`src/rtl/muxf_rr_arbiter.sv`:
```
// muxf_rr_arbiter
// Round-robin arbiter that shares one NREQ:1 data mux among NREQ packet
// sources and feeds a one-entry registered output stage.
//
// A grant is decided in IDLE, and the mux select is then held in LOCKED
// until the granted source transfers its LAST beat. The select is O_SEL.
// BUSY reports the FSM state: high in LOCKED, low in IDLE.
//
// Handshake: a beat moves across an interface on a rising CLK edge when
// its valid and ready are both high. Ready never depends on valid.
// REQ_READY is combinational from registered state and O_READY only.
//
// Optional build macro MUXF_RR_ARBITER_STATS_EN adds CNT_CLR and GNT_CNT.
// GNT_CNT holds one saturating 16-bit completed-packet count per source.

module muxf_rr_arbiter #(
  parameter int NREQ   = 4,
  parameter int DATA_W = 8,
  localparam int SEL_W = $clog2(NREQ)
) (
  input  logic                     CLK,
  input  logic                     RSTN,
  input  logic [NREQ-1:0]          REQ_VALID,
  input  logic [NREQ*DATA_W-1:0]   REQ_DATA,
  input  logic [NREQ-1:0]          REQ_LAST,
  output logic [NREQ-1:0]          REQ_READY,
  output logic                     O_VALID,
  output logic [DATA_W-1:0]        O_DATA,
  output logic                     O_LAST,
  input  logic                     O_READY,
  output logic [SEL_W-1:0]         O_SEL,
  output logic                     BUSY
`ifdef MUXF_RR_ARBITER_STATS_EN
  ,
  input  logic                     CNT_CLR,
  output logic [NREQ*16-1:0]       GNT_CNT
`endif
);

  typedef enum logic {
    IDLE   = 1'b0,
    LOCKED = 1'b1
  } state_t;

  state_t             state;
  logic [SEL_W-1:0]   ptr;

  // Arbitration scan results.
  logic               win_found;
  logic [SEL_W-1:0]   win_idx;
  int                 cand;
  logic [SEL_W-1:0]   cand_idx;

  // Granted-source view through the mux.
  logic               sel_valid;
  logic               sel_last;
  logic [DATA_W-1:0]  sel_data;
  logic               out_free;
  logic               xfer;

  // Scan ptr+1, ptr+2, ... modulo NREQ. The first valid source wins.
  // The modulo keeps every candidate below NREQ, so unused select codes
  // are never produced when NREQ is not a power of two.
  always_comb begin
    win_found = 1'b0;
    win_idx   = '0;
    cand      = 0;
    cand_idx  = '0;
    for (int k = 1; k <= NREQ; k++) begin
      cand     = (int'(ptr) + k) % NREQ;
      cand_idx = SEL_W'(cand);
      if (!win_found && REQ_VALID[cand_idx]) begin
        win_found = 1'b1;
        win_idx   = cand_idx;
      end
    end
  end

  // The shared data mux. It selects the granted source's beat signals.
  always_comb begin
    sel_valid = REQ_VALID[O_SEL];
    sel_last  = REQ_LAST[O_SEL];
    sel_data  = REQ_DATA[O_SEL*DATA_W +: DATA_W];
  end

  // The output register can take a beat when it is empty or draining now.
  // Only the granted source sees ready, and only while LOCKED.
  always_comb begin
    out_free  = !O_VALID || O_READY;
    REQ_READY = '0;
    if (state == LOCKED && out_free) begin
      REQ_READY[O_SEL] = 1'b1;
    end
    xfer = (state == LOCKED) && sel_valid && out_free;
  end

  assign BUSY = (state == LOCKED);

  // Grant FSM, round-robin pointer and output register.
  // A LAST beat in the output register still drains after the return to
  // IDLE. Arbitration for the next packet runs in parallel with that drain.
  always_ff @(posedge CLK) begin
    if (!RSTN) begin
      state   <= IDLE;
      ptr     <= SEL_W'(NREQ - 1);
      O_SEL   <= '0;
      O_VALID <= 1'b0;
      O_DATA  <= '0;
      O_LAST  <= 1'b0;
    end else begin
      case (state)
        IDLE: begin
          if (win_found) begin
            O_SEL <= win_idx;
            state <= LOCKED;
          end
        end
        LOCKED: begin
          if (xfer && sel_last) begin
            state <= IDLE;
            ptr   <= O_SEL;
          end
        end
        default: state <= IDLE;
      endcase

      if (xfer) begin
        O_VALID <= 1'b1;
        O_DATA  <= sel_data;
        O_LAST  <= sel_last;
      end else if (O_READY) begin
        O_VALID <= 1'b0;
      end
    end
  end

`ifdef MUXF_RR_ARBITER_STATS_EN
  // Per-source completed-packet counters. They saturate at 16'hFFFF.
  // A clear wins over a LAST transfer in the same cycle.
  always_ff @(posedge CLK) begin
    for (int i = 0; i < NREQ; i++) begin
      if (!RSTN || CNT_CLR) begin
        GNT_CNT[i*16 +: 16] <= '0;
      end else if (xfer && sel_last && (O_SEL == SEL_W'(i)) &&
                   (GNT_CNT[i*16 +: 16] != 16'hFFFF)) begin
        GNT_CNT[i*16 +: 16] <= GNT_CNT[i*16 +: 16] + 16'd1;
      end
    end
  end
`endif

endmodule

```
`config.mk`:
```
export PLATFORM = ihp-sg13g2
export DESIGN_NAME = muxf_rr_arbiter
export DESIGN_NICKNAME = d
export VERILOG_FILES = /design/src/rtl/muxf_rr_arbiter.sv
export SDC_FILE = /design/constraint.sdc
export NUM_CORES = 1
export LEC_CHECK = 0
export BUFFER_PORTS_ARGS = -buffer_cell sg13g2_buf_2
export CAP_MARGIN = 0
export CORE_MARGIN = 25
export CORE_UTILIZATION = 25
export CTS_CLUSTER_SIZE = 4
export DETAILED_ROUTE_END_ITERATION = 6
export SLEW_MARGIN = 40
export SYNTH_ARGS = -nofsm -noshare
export SYNTH_HDL_FRONTEND = slang
export SYNTH_SLANG_ARGS = --single-unit
```
`constraint.sdc`:
```
create_clock -name CLK -period 1.15 [get_ports CLK]
set_clock_uncertainty 0.15 [all_clocks]
set_input_delay 0.345 -clock CLK [delete_from_list [all_inputs] [get_ports CLK]]
set_output_delay 0.345 -clock CLK [all_outputs]
set_load 0.02 [all_outputs]
```
==> summary.md <==
| Metric | Value |
|---|---|
| Failing checks | `negative setup slack` |
| Area after DPL | `2700 um2` |
| Die height | `136 um` |
| Simple-gate share of the synthesized area | `0.201` |
| Compound-cell area share of the yosys netlist | `0.109` |
| Vias per std cell | `5.00` |
| Net count, final | `247` |
| Die X | `136 um` |
| P per Cell Area | `522 nW/um2` |
| Internal | `1.21 mW` |
| Vias in the first global route | `1,104` |
| NetSw | `339 uW` |
| Final WL | `5.15 mm` |
| Share of cells above drive strength 1 | `0.488` |
| Worst slew margin | `0.910` |
| Placeable Area | `7070 um2` |
| CP Class | `primary input to output pin` |
| Net Sw Frac | `0.218` |
| TritonCTS Sinks | `15` |
| Initial antenna violation count | `0` |
| Hold Crit Class | `flop to flop` |
| Largest delay share family, worst path | `simple AND/OR/NAND/NOR gates` |
| Seq/Total Area, Yosys | `0.399` |
| Count of cell types in the netlist | `24` |
| Final max-slew violation count | `0` |
| First-pass GRT wire length | `7.39 mm` |
| CP Launch Type | `primary input` |
| Die Area | `18,400 um2` |
| Gr ovfl total | `0` |
| Synth warn | `1` |
| Max-fanout violation count | `0` |
| Clock Power Share | `0.204` |
| # diodes | `0` |
| Row cnt | `22` |
| Crit path DAT | `0.80 ns` |
| DR pass1 iterations | `4` |
| Outcome | `finished with violations` |
| Clk slew on worst S/H paths | `0.04 ns` |
| Flop pwr share | `0.501` |
| Last weighted congestion value of the routability-driven placer | `0.586` |
| Critical path required time | `0.65 ns` |
| Synth Instances | `102` |
| Max cap viols | `0` |
| Initial Utilization | `0.261` |
| Synth Cell Area | `1840 um2` |
| CTS tree | `done` |
| Worst Path Buf+Inv | `2` |
| LEAKAGE | `274 nW` |
| RSZ-0062 raised after global routing | `true` |
| Mux cell area share after synthesis | `0.227` |
| Slowest CP cell | `nand3_1` |
| CP dominant cell by count | `buf_8` |
| Final setup vio count | `16` |
| Design Area, Final | `2980 um2` |
| Fin crit period | `1.29 ns` |
| Clock latency on the worst-skew pair | `0.18 ns` |
| Cells along the critical path | `buf_8 -> nand2b_2 -> nand3_1 -> nor2_2 -> buf_8` |
| Inserted Clock Buffers | `5` |
| Final Hold Viols | `0` |
| Synth top area share | `0.399` |
| CP max stage delay | `0.13 ns` |
| Worst-path maximum fanout | `4` |
| Largest family of logic cells by synthesized area | `multiplexers` |
| Most common flop cell mapped by yosys | `dfrbpq_1` |
| Total number of vias | `1,025` |
| Synth-to-Final Area Change | `61.7%` |
| Gate power share | `0.295` |
| Root buffer cell | `buf_4` |
| Final core occ | `0.421` |
| Boundary pin count | `60` |
| Worst setup margin | `-0.145 ns` |
| Crit end category | `output pin` |
| Avg Inst Size Synth | `18.1 um2` |
| GR Util All Layers | `0.0379` |
| Worst slew pin tran | `0.225 ns` |
| Top cells by area, synth | `dfrbpq_1 (40%), mux4_1 (21%), a21oi_1 (6.9%), nand2b_1 (4.9%), nand2_1 (4.7%)` |
| Tap cells | `0` |
| Routed Antenna Nets | `0` |
| Max clock buf depth | `2` |
| Post-synthesis share of cell area spent on xor and xnor gates | `0` |
| Largest net degree at the start of global routing | `9` |
| HPWL Detailed | `4.47 mm` |
| DRC viols | `0` |
| Fmax | `772 MHz` |
| Part of the cycle the worst path needs | `1.13` |
| Maximum VDD drop | `4690 uV` |
| Cell taking the most area after synthesis | `dfrbpq_1` |
| H-Tree Depth | `2` |
| Synth Register Bits | `15` |
| Port bufs | `59` |
| Initial DRC count | `34` |
| Wire per inst | `25.1 um` |
flip-flops by register name, indices dropped and copies added, names as in the netlist:
signal	count
O_DATA	8
BUSY	1
ptr	2
O_LAST	1
O_SEL	2
O_VALID	1
worst paths after layout:
check | slack (ns) | cells after the start | to | startpoint
worst max-delay path | -0.14 | 5 | REQ_READY[1] | O_READY
worst min-delay path | 0.14 | 2 | O_DATA[4] | O_DATA[4]
worst max register to register | -0.05 | 7 | O_DATA[4] | O_SEL[0]
worst min register to register | 0.14 | 2 | O_DATA[4] | O_DATA[4]
metal layers:
layer | vias to the layer above | global-route usage | wire [um]
Metal1 | 580 | - | -
Metal2 | 443 | 0.0888 | 2680
Metal3 | 2 | 0.0653 | 2460
Metal4 | 0 | 0 | 3
Metal5 | - | 0 | 0
layout make-up:
cell class                      instances  area (um2)
Inverter                                3        16.3
Clock inverter                          1        5.44
Sequential cell                        15         740
Multi-Input combinational cell         77        1060
Tie cell                               15         109
Timing Repair Buffer                   87         963
Fill cell                             454        4090
Clock buffer                            7        87.1
power by group through the flow:
| stage | Clock (mW) | Sequential (mW) | Combinational [mW] |
|---|---|---|---|
| 2_1_floorplan | 0 | 0.804 | 0.243 |
| 3_3_place_gp | 0 | 0.785 | 0.402 |
| 3_5_place_dp | 0 | 0.787 | 0.405 |
| 4_1_cts | 0.326 | 0.778 | 0.423 |
| 5_1_grt | 0.351 | 0.782 | 0.497 |
| 6_report | 0.316 | 0.779 | 0.459 |
metrics by stage:
step	power (mW)	TNS [ns]	hold WS (ns)	setup WS (ns)	std cells
finish	1.55	-0.945	0.144	-0.145	205
global route	1.63	-2.03	0.159	-0.163	205
CTS	1.53	-2.09	0.147	-0.164	204
detailed placement	1.19	-2.63	0.136	-0.166	195
global placement	1.19	-2.46	0.131	-0.154	195
floorplan	1.05	-0.443	0.179	-0.0549	116
cells in the mapped netlist, types with 3 or more instances:
master    number
dfrbpq_1      15
nor2b_1        4
nand2b_1      10
a21oi_1       14
nor2_1         7
o21ai_1        4
mux4_1        10
nand2_1       12
nand3_1        3
inv_1          3
buf_2          3
placed cells by master, fill, tap and decap left out, types with 5 or more instances in the layout:
cell type  instances
buf_2             60
buf_1             12
tiehi             15
a21oi_1           12
buf_4             11
nand2_2            8
buf_8             11
mux4_1            10
nand2b_1           9
nor2_1             5
dfrbpq_1          12
logic make-up (layout without fill, tap and decap cells):
group | after synthesis | count (layout)
flops | 15 | 15
mux | 12 | 12
compound gates | 21 | 21
buf+inv | 9 | 98
other cells | 1 | 15
simple gates | 44 | 44
worst reg2reg max path: cells and delay by family, from the launching register on:
kind	cells	stage delay, ns
flip-flops	1	0.20
AO/OA/AOI/OAI	1	0.06
multiplexers	1	0.24
AND/OR/NAND/NOR	2	0.12
buffers and inverters	3	0.33
repair_timing:
action,CTS,global route
endpoints found under the setup margin,16,20
gates resized for setup,5,17
hold buffers,0,0
hold endpoints to repair,0,0
setup buffers,1,1
pin swaps,2,8
(Power assumes the default switching activity.)
